### src/rtl/instr_fetch_stage_if.sv
// Instruction-memory port of the fetch stage: read enable, byte address,
// and the word that comes back one cycle after the address was issued.
interface instr_fetch_stage_if;
  logic        en;
  logic [31:0] addr;
  logic [31:0] rdata;

  // Fetch stage drives the request and consumes the returned word.
  modport master (output en, output addr, input rdata);
  // Synchronous instruction memory answers the request.
  modport slave (input en, input addr, output rdata);
endinterface

### src/rtl/instr_fetch_stage.sv
// Instruction-fetch stage and IF/ID pipeline register of the mini-MIPS core.
// Owns the program counter, drives the synchronous instruction memory and
// presents the fetched word to decode, with decode stall and branch/jump
// redirect support.
module instr_fetch_stage #(
  parameter logic [31:0] RESET_PC = 32'h0000_0000
) (
  input  logic                       clk,
  input  logic                       rst_n,
  input  logic                       stall,
  input  logic                       redirect,
  input  logic [31:0]                redirect_pc,
  instr_fetch_stage_if.master        imem,
  output logic                       id_valid,
  output logic [31:0]                id_instr,
  output logic [5:0]                 id_opcode,
  output logic [5:0]                 id_funct,
  output logic [31:0]                id_pc,
  output logic [31:0]                id_pc_plus4,
  output logic [31:0]                fetch_count
);

  // BOOT: no fetch in flight yet, so the memory data is not meaningful.
  typedef enum logic {
    BOOT = 1'b0,
    RUN  = 1'b1
  } state_t;

  state_t      state_q, state_d;
  logic [31:0] fetch_pc_q, fetch_pc_d;
  logic        id_valid_d;
  logic [31:0] id_instr_d;
  logic [31:0] id_pc_d;
  logic [31:0] id_pc_plus4_d;
  logic [31:0] fetch_count_d;

  logic [31:0] fetch_pc_plus4;
  logic [31:0] redirect_aligned;

  // The target's byte offset is meaningless for word fetches.
  logic unused_redirect_low;
  assign unused_redirect_low = ^redirect_pc[1:0];

  assign fetch_pc_plus4   = fetch_pc_q + 32'd4;
  assign redirect_aligned = {redirect_pc[31:2], 2'b00};

  // Memory is read every cycle out of reset; reset gates it off immediately.
  assign imem.en = rst_n;

  // Decoder fields are plain wiring of the registered instruction.
  assign id_opcode = id_instr[31:26];
  assign id_funct  = id_instr[5:0];

  // Fetch address selection: redirect wins, then re-read on boot/stall.
  always_comb begin
    if (redirect) begin
      imem.addr = redirect_aligned;
    end else if (state_q == BOOT || stall) begin
      imem.addr = fetch_pc_q;
    end else begin
      imem.addr = fetch_pc_plus4;
    end
  end

  // Next-state and IF/ID update rules.
  always_comb begin
    // NOTE: every signal gets a hold default first so no path leaves it
    // unassigned; otherwise synthesis infers a latch.
    state_d       = state_q;
    fetch_pc_d    = fetch_pc_q;
    id_valid_d    = id_valid;
    id_instr_d    = id_instr;
    id_pc_d       = id_pc;
    id_pc_plus4_d = id_pc_plus4;
    fetch_count_d = fetch_count;

    unique case (state_q)
      BOOT: begin
        fetch_pc_d = imem.addr;
        state_d    = RUN;
      end
      RUN: begin
        if (redirect) begin
          // Squash the wrong-path word arriving this cycle.
          id_valid_d = 1'b0;
          id_instr_d = 32'h0;
          fetch_pc_d = redirect_aligned;
        end else if (stall) begin
          // Hold everything; the same address is being re-read.
        end else begin
          id_valid_d    = 1'b1;
          id_instr_d    = imem.rdata;
          id_pc_d       = fetch_pc_q;
          id_pc_plus4_d = fetch_pc_plus4;
          fetch_pc_d    = fetch_pc_plus4;
          fetch_count_d = fetch_count + 32'd1;
        end
      end
      default: state_d = BOOT;
    endcase
  end

  // State and IF/ID register with asynchronous clear.
  always_ff @(posedge clk or negedge rst_n) begin
    if (!rst_n) begin
      state_q     <= BOOT;
      fetch_pc_q  <= RESET_PC;
      id_valid    <= 1'b0;
      id_instr    <= 32'h0;
      id_pc       <= 32'h0;
      id_pc_plus4 <= 32'h0;
      fetch_count <= 32'h0;
    end else begin
      // NOTE: non-blocking assignments so every register samples the
      // pre-edge values, independent of statement order.
      state_q     <= state_d;
      fetch_pc_q  <= fetch_pc_d;
      id_valid    <= id_valid_d;
      id_instr    <= id_instr_d;
      id_pc       <= id_pc_d;
      id_pc_plus4 <= id_pc_plus4_d;
      fetch_count <= fetch_count_d;
    end
  end

endmodule
### src/flat_wrapper.sv
// flat-port wrapper written by rule: the top's interface ports become plain ports
module instr_fetch_stage_flat 
#(
  parameter logic [31:0] RESET_PC = 32'h0000_0000
)
  (clk, rst_n, stall, redirect, redirect_pc, id_valid, id_instr, id_opcode, id_funct, id_pc, id_pc_plus4, fetch_count, imem_en, imem_addr, imem_rdata);
  instr_fetch_stage_if imem_i ();
  input  logic clk;
  input  logic rst_n;
  input  logic stall;
  input  logic redirect;
  input  logic [31:0] redirect_pc;
  output logic id_valid;
  output logic [31:0] id_instr;
  output logic [5:0] id_opcode;
  output logic [5:0] id_funct;
  output logic [31:0] id_pc;
  output logic [31:0] id_pc_plus4;
  output logic [31:0] fetch_count;
  output wire logic [$bits(imem_i.en)-1:0] imem_en;
  output wire logic [$bits(imem_i.addr)-1:0] imem_addr;
  input wire logic [$bits(imem_i.rdata)-1:0] imem_rdata;
  assign imem_en = imem_i.en;
  assign imem_addr = imem_i.addr;
  assign imem_i.rdata = imem_rdata;
  instr_fetch_stage #(.RESET_PC(RESET_PC)) u_core (.clk(clk), .rst_n(rst_n), .stall(stall), .redirect(redirect), .redirect_pc(redirect_pc), .imem(imem_i), .id_valid(id_valid), .id_instr(id_instr), .id_opcode(id_opcode), .id_funct(id_funct), .id_pc(id_pc), .id_pc_plus4(id_pc_plus4), .fetch_count(fetch_count));
endmodule
### config.mk
export PLATFORM = asap7
export DESIGN_NAME = instr_fetch_stage_flat
export DESIGN_NICKNAME = d
export VERILOG_FILES = /design/src/rtl/instr_fetch_stage_if.sv /design/src/rtl/instr_fetch_stage.sv /design/src/flat_wrapper.sv
export SDC_FILE = /design/constraint.sdc
export NUM_CORES = 1
export LEC_CHECK = 0
export BUFFER_PORTS_ARGS = -buffer_cell BUFx4_ASAP7_75t_R
export CAP_MARGIN = 20
export CELL_PAD_IN_SITES_DETAIL_PLACEMENT = 2
export CELL_PAD_IN_SITES_GLOBAL_PLACEMENT = 2
export CORE_UTILIZATION = 35
export CORNER = WC
export DETAILED_ROUTE_END_ITERATION = 10
export PLACE_DENSITY_LB_ADDON = 0.1
export SYNTH_ARGS = -nofsm -noshare
export SYNTH_HDL_FRONTEND = slang
export SYNTH_SLANG_ARGS = --single-unit
### constraint.sdc
# times in ps, capacitances in fF
create_clock -name clk -period 540 [get_ports clk]
set_clock_uncertainty 10 [all_clocks]
set_input_delay 27 -clock clk [delete_from_list [all_inputs] [get_ports clk]]
set_output_delay 27 -clock clk [all_outputs]
set_load 5 [all_outputs]
==> results.json, run 1 <==
{
  "drtIter0Drc": 228,
  "crit_required_ps": 503,
  "vias_per_cell": 6.48,
  "synth_area_leaders": "DFFASRHQNx1 51%, BUFx2 5.7%, INVx1 5.0%",
  "clock_path_buffers": 2,
  "critical_path.startpoint_type": "flip-flop",
  "relSlewSlack": 0.302,
  "hold_depth": 4,
  "r2r_end": "u_core.fetch_pc_q[13]$_DFFE_PN0P_",
  "rr_worst_depth": 9,
  "finalPower_uw": 839,
  "synth_cells": 829,
  "slowest_stage": "DFFASRHQNx1",
  "rsz0062_at_grt": "true",
  "die_y_um": 20.5,
  "grt_pass1_wl_um": 5540,
  "min_path_type": "primary input to flip-flop",
  "dieArea_sq_um": 421,
  "antennaDiodeCount": 0,
  "hp-start": "redirect_pc[19]",
  "timing.final.hold_violations": 0,
  "fmax_mhz": 1530,
  "drive_above_1_share": 0.484,
  "period_minus_slack_ps": 653,
  "ir_worst_vdd_mv": 1.84,
  "synth.distinct_cells": 33,
  "track_usage": 0.107,
  "firstDrtPassIters": 4,
  "cts.clk_slew.worst_paths_ps": 24,
  "ant_nets": 0,
  "syn_area_per_cell_sq_um": 0.145,
  "tns_ps": -2393,
  "ys_ff_latch": 160,
  "ys_seq_area_frac": 0.506,
  "first_global_vias": 9812,
  "setup_viol": 28,
  "violations": "negative setup slack",
  "yosys.area.top_type": "DFFASRHQNx1",
  "post-route-period-util": 1.21,
  "cts-buffers-inserted": 17,
  "initial_utilization": 0.354,
  "synth_top_area_frac": 0.506,
  "min_to": "u_core.fetch_pc_q[19]$_DFFE_PN0P_",
  "num-fill-cells": 2346,
  "path_cells": "OR5x1, OR3x2, BUFx3, OR3x1, OA211x2, AO221x1, BUFx6f",
  "p_per_area_mw_per_mm2": 4810,
  "cts_tree": "built",
  "drc_errors": 0,
  "synth_ff_type": "DFFASRHQNx1",
  "h-tree-depth": 4,
  "nets": 1473,
  "worst-r2r-setup-slack_ps": 19,
  "post-place-ws_ps": 1.63,
  "crit_fanout": 7,
  "grt_overflow": 0,
  "critPathKind": "flip-flop to output port",
  "gp_congestion": 0.576,
  "wl_per_cell_um": 2.40,
  "setup_ws_ps": -113,
  "ioPinCount": 242,
  "areaGrowthSynthToFinish_pct": 45.4,
  "clock-sinks": 160,
  "tightest_slew_ps": 223,
  "placementRows": 68,
  "io_buffer_count": 239,
  "slowest_delay_ps": 94,
  "outcome": "complete, but fails checks",
  "reg2reg_from": "u_core.fetch_pc_q[9]$_DFFE_PN0P_",
  "dieWidth_um": 20.5,
  "maxCapViolCount": 0,
  "yosysWarningCount": 1,
  "syn_area_sq_um": 120,
  "ys_async_sr_fraction": 1.00,
  "fin_util": 0.514,
  "cp.arrival_ps": 616,
  "grt_max_degree": 71,
  "via_count": 10100,
  "core_sq_um": 339,
  "insertion_delay_ps": 128,
  "end_kind": "output port",
  "drt-total-wl_um": 3730,
  "clockRootBuffer": "BUFx4",
  "dp_hpwl_um": 2350,
  "p_leak_uw": 1.91,
  "maxSlewViolCount": 0
}
kinds of logic after synthesis:
kind of cell	synth area share
compound gates	0.180
xor+xnor	0.0562
buf+inv	0.113
flops	0.506
other cells	0.000365
simple gates	0.144
where the power goes:
part / switching [uW] / internal, uW / leakage, uW
Combinational: 168 / 144 / 1.44
Clock: 113 / 131 / 0.0996
Sequential: 18.0 / 263 / 0.370
cells in the final DEF, fill, tap and decap left out, types with 11 or more instances in the layout:
cell type / netlist / final
BUFx2: 94 / 236
BUFx4: 0 / 217
TIEHIx1: 1 / 161
DFFASRHQNx1: 160 / 160
INVx1: 137 / 136
AO21x1: 63 / 63
OA21x2: 45 / 45
OR3x1: 43 / 43
NAND2x1: 36 / 34
AND2x2: 34 / 33
AO32x1: 32 / 32
XNOR2x2: 29 / 29
BUFx6f: 2 / 28
OAI21x1: 24 / 24
OR4x1: 23 / 22
BUFx10: 0 / 16
AO22x1: 17 / 15
OR2x2: 15 / 14
XOR2x2: 13 / 13
BUFx3: 4 / 13
NOR2x1: 13 / 12
AND3x1: 13 / 11
stage by stage:
step                      std cells  area (sq um)  hold WS (ps)
after floorplan                 989           127         -11.2
after global placement         1316           152          41.3
after detailed placement       1316           152          41.2
after CTS                      1542           173          1.82
after global routing           1554           174          1.06
final                          1554           174          9.42
registers in the layout, summed over array words and instances (netlist names):
signal / cells
u_core.fetch_pc_q: 32
u_core.id_instr: 32
u_core.fetch_count: 32
u_core.id_pc_plus4: 32
u_core.state_q: 1
u_core.id_valid: 1
u_core.id_pc: 30
cells in the mapped netlist (all sizes together) (13+ instances only):
master	n
OA21	45
BUF	101
AO32	32
XOR2	13
XNOR2	29
AND2	34
NOR2	13
DFFASRHQN	160
AO22	17
INV	137
OAI21	24
OR2	15
AO21	63
OR4	23
AND3	13
NAND2	36
OR3	44
critical path, delay by kind of cell (launching register included):
family / cells / cell delay [ps]
flip-flops: 1 / 94
AO/OA/AOI/OAI: 2 / 109
AND/OR/NAND/NOR: 3 / 211
buffers and inverters: 2 / 74
per-layer routing:
layer / part of all wire / wire (um) / GRT usage
M7: 0 / 0 / 0
M6: 0 / 0 / 0
M5: 0.034 / 126 / 0.0232
M4: 0.10 / 373 / 0.0429
M3: 0.50 / 1870 / 0.226
M2: 0.37 / 1360 / 0.230
layout make-up:
type                       instances  area, sq um  share of cell area
tap                              136         3.97              0.0227
multi-input combinational        430         46.2               0.265
sequential                       160         60.7               0.348
inverter                         137         6.02              0.0345
timing repair buffer             498         45.4               0.260
clock inverter                    10        0.948             0.00543
tie                              161         7.04              0.0404
clock buffer                      22         4.14              0.0237
worst max-delay path by stage:
stage / startpoint / end / slack, ps
after floorplan: u_core.fetch_pc_q[8]$_DFFE_PN0P_ / imem_addr[28] / -3
after global placement: u_core.fetch_pc_q[9]$_DFFE_PN0P_ / imem_addr[31] / 7
after detailed placement: u_core.fetch_pc_q[9]$_DFFE_PN0P_ / imem_addr[31] / 2
after CTS: u_core.fetch_pc_q[2]$_DFFE_PN0P_ / imem_addr[29] / -120
after global routing: u_core.fetch_pc_q[9]$_DFFE_PN0P_ / imem_addr[28] / -131
final: u_core.fetch_pc_q[9]$_DFFE_PN0P_ / imem_addr[28] / -113
repair_timing:
| item | CTS | global route |
|---|---|---|
| cloned | 0 | 2 |
| setup endpoints to repair | 29 | 31 |
| hold buffers | 171 | 3 |
| endpoints found under the hold margin | 122 | 6 |
| setup buffers | 23 | 8 |
| pin swaps | 25 | 13 |
Note: power is estimated with default switching activity, not from simulation.
==> run 2, diff against run 1 <==
CORE_MARGIN = 1.5   (was default)
CORE_UTILIZATION = 32   (was 35)
clock period = 559 ps   (was 540 ps; I/O delays follow)
==> run 2 against run 1 <==
Effect of this change: the flow still finishes with violations (negative setup slack); routed wire length increased by 3.1%; sequential power decreased by 3%; total power decreased by 2.9%; count of clock-buffer cells in the layout increased by 6; combinational power decreased by 2%; flip-flop and latch count unchanged; cell area increased by 1.1%; first-iteration DRC count increased by 4.4%; via count increased by 0.45%; worst setup slack improved by 20 ps; critical path type unchanged.
==> results.json, run 2 (same netlist as run 1, synthesis figures left out) <==
{
  "outcome": "complete, but fails checks",
  "violations": "negative setup slack",
  "tightest_slew_ps": 212,
  "swShare": 0.340,
  "hp-start": "redirect_pc[22]",
  "relSlewSlack": 0.338,
  "cpMostUsedCell": "BUFx6f",
  "post-route-period-util": 1.17,
  "cts_tree": "built",
  "p_per_area_mw_per_mm2": 4620,
  "cts.clk_slew.worst_paths_ps": 25,
  "critical_path.top_delay_family": "simple AND/OR/NAND/NOR gates",
  "gp_congestion": 0.564,
  "maxCapViolCount": 0,
  "ioPinCount": 242,
  "areaGrowthSynthToFinish_pct": 47.0,
  "slowest_stage": "DFFASRHQNx1",
  "post-place-ws_ps": 24.1,
  "vias_per_cell": 6.40,
  "switchingPower_uw": 277,
  "wl_per_cell_um": 2.43,
  "critical_path.startpoint_type": "flip-flop",
  "fin_util": 0.476,
  "layout_common_cells": "257 x BUFx2, 214 x BUFx4, 161 x TIEHIx1, 160 x DFFASRHQNx1, 136 x INVx1",
  "nets": 1495,
  "whs_ps": 10.1,
  "crit_fanout": 7,
  "critPathKind": "flip-flop to output port",
  "io_buffer_count": 239,
  "grt_overflow": 0,
  "first_global_vias": 9853,
  "reg2reg_from": "u_core.fetch_pc_q[2]$_DFFE_PN0P_",
  "drt-total-wl_um": 3850,
  "maxSlewViolCount": 0,
  "timing.final.hold_violations": 0,
  "die_y_um": 22.4,
  "insertion_delay_ps": 130,
  "clockRootBuffer": "BUFx4",
  "rr_worst_depth": 12,
  "drtIter0Drc": 238,
  "final_common_cell": "BUFx2",
  "crit_required_ps": 521,
  "drc_errors": 0,
  "path_cells": "OR5x1, OR3x2, BUFx6f, OR4x1, XOR2x2, AO21x1, BUFx6f",
  "rsz0062_at_grt": "true",
  "fmax_mhz": 1530,
  "dp_hpwl_um": 2610,
  "worst-r2r-setup-slack_ps": 13,
  "drive_above_1_share": 0.489,
  "ir_worst_vdd_mv": 1.49,
  "startpoint": "u_core.fetch_pc_q[2]$_DFFE_PN0P_",
  "firstDrtPassIters": 4,
  "slowest_delay_ps": 96,
  "setup_ws_ps": -93.1,
  "period_minus_slack_ps": 652,
  "end_kind": "output port",
  "track_usage": 0.0933,
  "cp.arrival_ps": 614,
  "ant_nets": 0,
  "sequentialPowerShare": 0.333,
  "core_sq_um": 371,
  "clockPowerShare": 0.290,
  "clock-sinks": 160,
  "setup_viol": 28,
  "placementRows": 71,
  "hold_depth": 5,
  "clock_path_buffers": 2,
  "min_path_type": "primary input to flip-flop",
  "p_leak_uw": 1.94,
  "initial_utilization": 0.324,
  "r2r_end": "u_core.fetch_pc_q[7]$_DFFE_PN0P_",
  "grt_pass1_wl_um": 5820,
  "dieArea_sq_um": 500,
  "cts-buffers-inserted": 17,
  "p_int_uw": 536,
  "crit_buf_inv": 2,
  "p_comb_frac": 0.377,
  "dieWidth_um": 22.4,
  "grt_max_degree": 71,
  "via_count": 10100,
  "antennaDiodeCount": 0,
  "finalPower_uw": 815,
  "h-tree-depth": 4,
  "min_to": "u_core.fetch_pc_q[22]$_DFFE_PN0P_"
}
-- run 2: worst max path at each step --
stage | to | slack, ps | cells past startpoint
floorplan | imem_addr[28] | 15 | 6
global placement | imem_addr[31] | 27 | 7
detailed placement | imem_addr[31] | 24 | 7
CTS | imem_addr[31] | -96 | 7
global route | imem_addr[15] | -115 | 7
finish | imem_addr[31] | -93 | 7
-- run 2: repair_timing --
| item | 4_1_cts | 5_1_grt |
|---|---|---|
| hold buffers | 178 | 5 |
| endpoints found under the hold margin | 131 | 6 |
| setup buffers | 35 | 15 |
| cloned | 1 | 0 |
| endpoints found under the setup margin | 29 | 30 |
| pin swaps | 31 | 12 |
-- run 2: final cells by class --
| class | count | area [sq um] |
|---|---|---|
| Clock buffer | 28 | 4.87 |
| Clock inverter | 3 | 0.219 |
| Fill cell | 2463 | 194 |
| Inverter | 137 | 6.02 |
| Multi-Input combinational cell | 430 | 46.1 |
| Sequential cell | 160 | 60.7 |
| Tap cell | 142 | 4.14 |
| Tie cell | 161 | 7.04 |
| Timing Repair Buffer | 520 | 47.3 |
-- run 2: through the flow --
| step | TNS, ps | area, sq um | cells |
|---|---|---|---|
| 2_1_floorplan | 0 | 127 | 989 |
| 3_3_place_gp | 0 | 152 | 1317 |
| 3_5_place_dp | 0 | 152 | 1317 |
| 4_1_cts | -2010 | 174 | 1562 |
| 5_1_grt | -2543 | 176 | 1581 |
| 6_report | -1916 | 176 | 1581 |
-- run 2: layer usage --
metal  share of wire  global-route usage  wire, um  vias to the layer above
M2              0.36               0.192      1400                     5637
M4              0.11              0.0483       413                      174
M5             0.049              0.0355       188                        2
M3              0.48               0.183      1840                      579
M7                 0                   0         0                        -
M6                 0                   0         0                        0
M1                 -                   -         -                     3726
-- run 2: tightest hold or removal path: cells and delay by family --
kind	cells	cell delay, ps
buffers and inverters	4	117
AOI/OAI and AO/OA	1	30
-- run 2: power by group through the flow --
stage	Clock [uW]	Sequential (uW)	Combinational, uW
floorplan	0	276	178
CTS	242	272	307
global placement	0	276	277
global route	250	274	323
finish	236	272	307
detailed placement	0	276	278
==> run 3, diff against run 2 <==
BUFFER_PORTS_ARGS = -buffer_cell BUFx2_ASAP7_75t_R   (was -buffer_cell BUFx4_ASAP7_75t_R)
==> run 3 against run 2 <==
Effect of this change: critical endpoint unchanged; final cell count increased by 3.4%; the flow still finishes with violations (negative setup slack); routed wire length increased by 5.2%; sequential power about the same.
==> results.json, run 3 (same netlist as run 1, synthesis figures left out) <==
{
  "cts.clk_slew.worst_paths_ps": 25,
  "placed_area_sq_um": 145,
  "period_minus_slack_ps": 653,
  "first_global_vias": 10200,
  "placementRows": 71,
  "clockRootBuffer": "BUFx4",
  "path_cells": "OR5x1, OR3x2, BUFx6f, OR4x1, XOR2x2, AO21x1, BUFx3",
  "nets": 1547,
  "setup_ws_ps": -94.1,
  "crit_fanout": 8,
  "p_leak_uw": 1.77,
  "wl_m3_um": 1970,
  "vias_per_cell": 6.36,
  "dieWidth_um": 22.4,
  "gp_congestion": 0.571,
  "areaGrowthSynthToFinish_pct": 44.3,
  "initial_utilization": 0.324,
  "ioPinCount": 242,
  "timing.final.hold_violations": 0,
  "cts_tree": "built",
  "ant_nets": 0,
  "h-tree-depth": 4,
  "layout_common_cells": "523 x BUFx2, 161 x TIEHIx1, 160 x DFFASRHQNx1, 136 x INVx1, 63 x AO21x1",
  "slowest_delay_ps": 92,
  "slowest_stage": "DFFASRHQNx1",
  "insertion_delay_ps": 128,
  "via_count": 10400,
  "violations": "negative setup slack",
  "drive_above_1_share": 0.507,
  "grt_max_degree": 78,
  "drc_errors": 0,
  "maxCapViolCount": 0,
  "post-route-period-util": 1.17,
  "tns_ps": -1748,
  "dp_hpwl_um": 2600,
  "cts-buffers-inserted": 17,
  "antennaDiodeCount": 0,
  "whs_ps": 8.07,
  "maxSlewViolCount": 0,
  "drt-m2-wl_um": 1470,
  "relSlewSlack": 0.318,
  "critical_path.startpoint_type": "flip-flop",
  "setup_viol": 27,
  "final_common_cell": "BUFx2",
  "track_usage": 0.0969,
  "ir_worst_vdd_mv": 1.84,
  "grt_overflow": 0,
  "io_buffer_count": 239,
  "min_path_type": "primary input to flip-flop",
  "critPathKind": "flip-flop to output port",
  "die_y_um": 22.4,
  "design_area_sq_um": 173,
  "wl_per_cell_um": 2.48,
  "outcome": "complete, but fails checks",
  "firstDrtPassIters": 3,
  "end_kind": "output port",
  "m4_length_um": 402,
  "crit_required_ps": 521,
  "tightest_slew_ps": 218,
  "p_per_area_mw_per_mm2": 4650,
  "cp.arrival_ps": 615,
  "clock-sinks": 160,
  "core_sq_um": 371,
  "grt_pass1_wl_um": 6000,
  "drt-total-wl_um": 4050,
  "fmax_mhz": 1530,
  "rsz0062_at_grt": "true",
  "dieArea_sq_um": 500,
  "clock_path_buffers": 2,
  "drtIter0Drc": 154
}
==> run 3: cell count changes in the layout (fill, tap and decap cells not counted), sizes merged <==
cell	change
INV	+3
BUF	+50
==> run 3: final cells by class <==
class / instances / area [sq um]
Sequential cell: 160 / 60.7
Fill cell: 2553 / 198
Tie cell: 161 / 7.04
Tap cell: 142 / 4.14
Timing Repair Buffer: 572 / 43.7
Multi-Input combinational cell: 430 / 46.1
Clock buffer: 26 / 4.91
Inverter: 137 / 6.02
Clock inverter: 6 / 0.467
==> run 3: worst paths after layout <==
| check | start | endpoint | slack, ps | depth (start not counted) |
|---|---|---|---|---|
| setup / recovery | u_core.fetch_pc_q[9]$_DFFE_PN0P_ | imem_addr[31] | -94 | 7 |
| hold / removal | redirect_pc[27] | u_core.fetch_pc_q[27]$_DFFE_PN0P_ | 8 | 5 |
| setup reg to reg | u_core.state_q$_DFF_PN0_ | u_core.fetch_count[24]$_DFFE_PN0P_ | 19 | 8 |
| hold reg to reg | u_core.id_pc_plus4[21]$_DFFE_PN0P_ | u_core.id_pc_plus4[21]$_DFFE_PN0P_ | 72 | 1 |
| max in group asynchronous | rst_n | u_core.id_pc_plus4[19]$_DFFE_PN0P_ | 433 | 5 |
| min in group asynchronous | rst_n | u_core.fetch_count[22]$_DFFE_PN0P_ | 16 | 5 |
==> run 3: power breakdown <==
part,internal (uW),switching [uW]
clock network,145,103
registers,254,17.3
logic,119,165
total,518,285
==> run 3: timing repair <==
action / CTS / global route
setup buffers: 22 / 22
hold buffers: 237 / 0
endpoints found under the setup margin: 29 / 30
pin swaps: 31 / 18
hold endpoints to repair: 139 / 0
==> run 3: worst max-delay path, delay by kind of cell (launching register included) <==
| family | cells | cell delay (ps) |
|---|---|---|
| XOR/XNOR | 1 | 56 |
| AO/OA/AOI/OAI | 1 | 29 |
| buffers and inverters | 2 | 78 |
| flip-flops | 1 | 92 |
| AND/OR/NAND/NOR | 3 | 229 |
==> run 3: layer usage <==
| metal | vias to the layer above | GRT usage | share of wire |
|---|---|---|---|
| M7 | - | 0 | 0 |
| M6 | 0 | 0 | 0 |
| M5 | 2 | 0.0369 | 0.050 |
| M4 | 172 | 0.0478 | 0.099 |
| M3 | 574 | 0.196 | 0.49 |
| M2 | 5819 | 0.195 | 0.36 |
| M1 | 3830 | - | - |
==> run 3: metrics by stage <==
step	setup WS [ps]	instances	total power (uW)	util
final	-94.1	1634	805	0.467
after global placement	22.7	1322	526	0.392
after floorplan	15.2	989	455	-
after CTS	-103	1613	805	0.462
after detailed placement	20.8	1322	527	0.392
after global routing	-125	1634	833	0.467
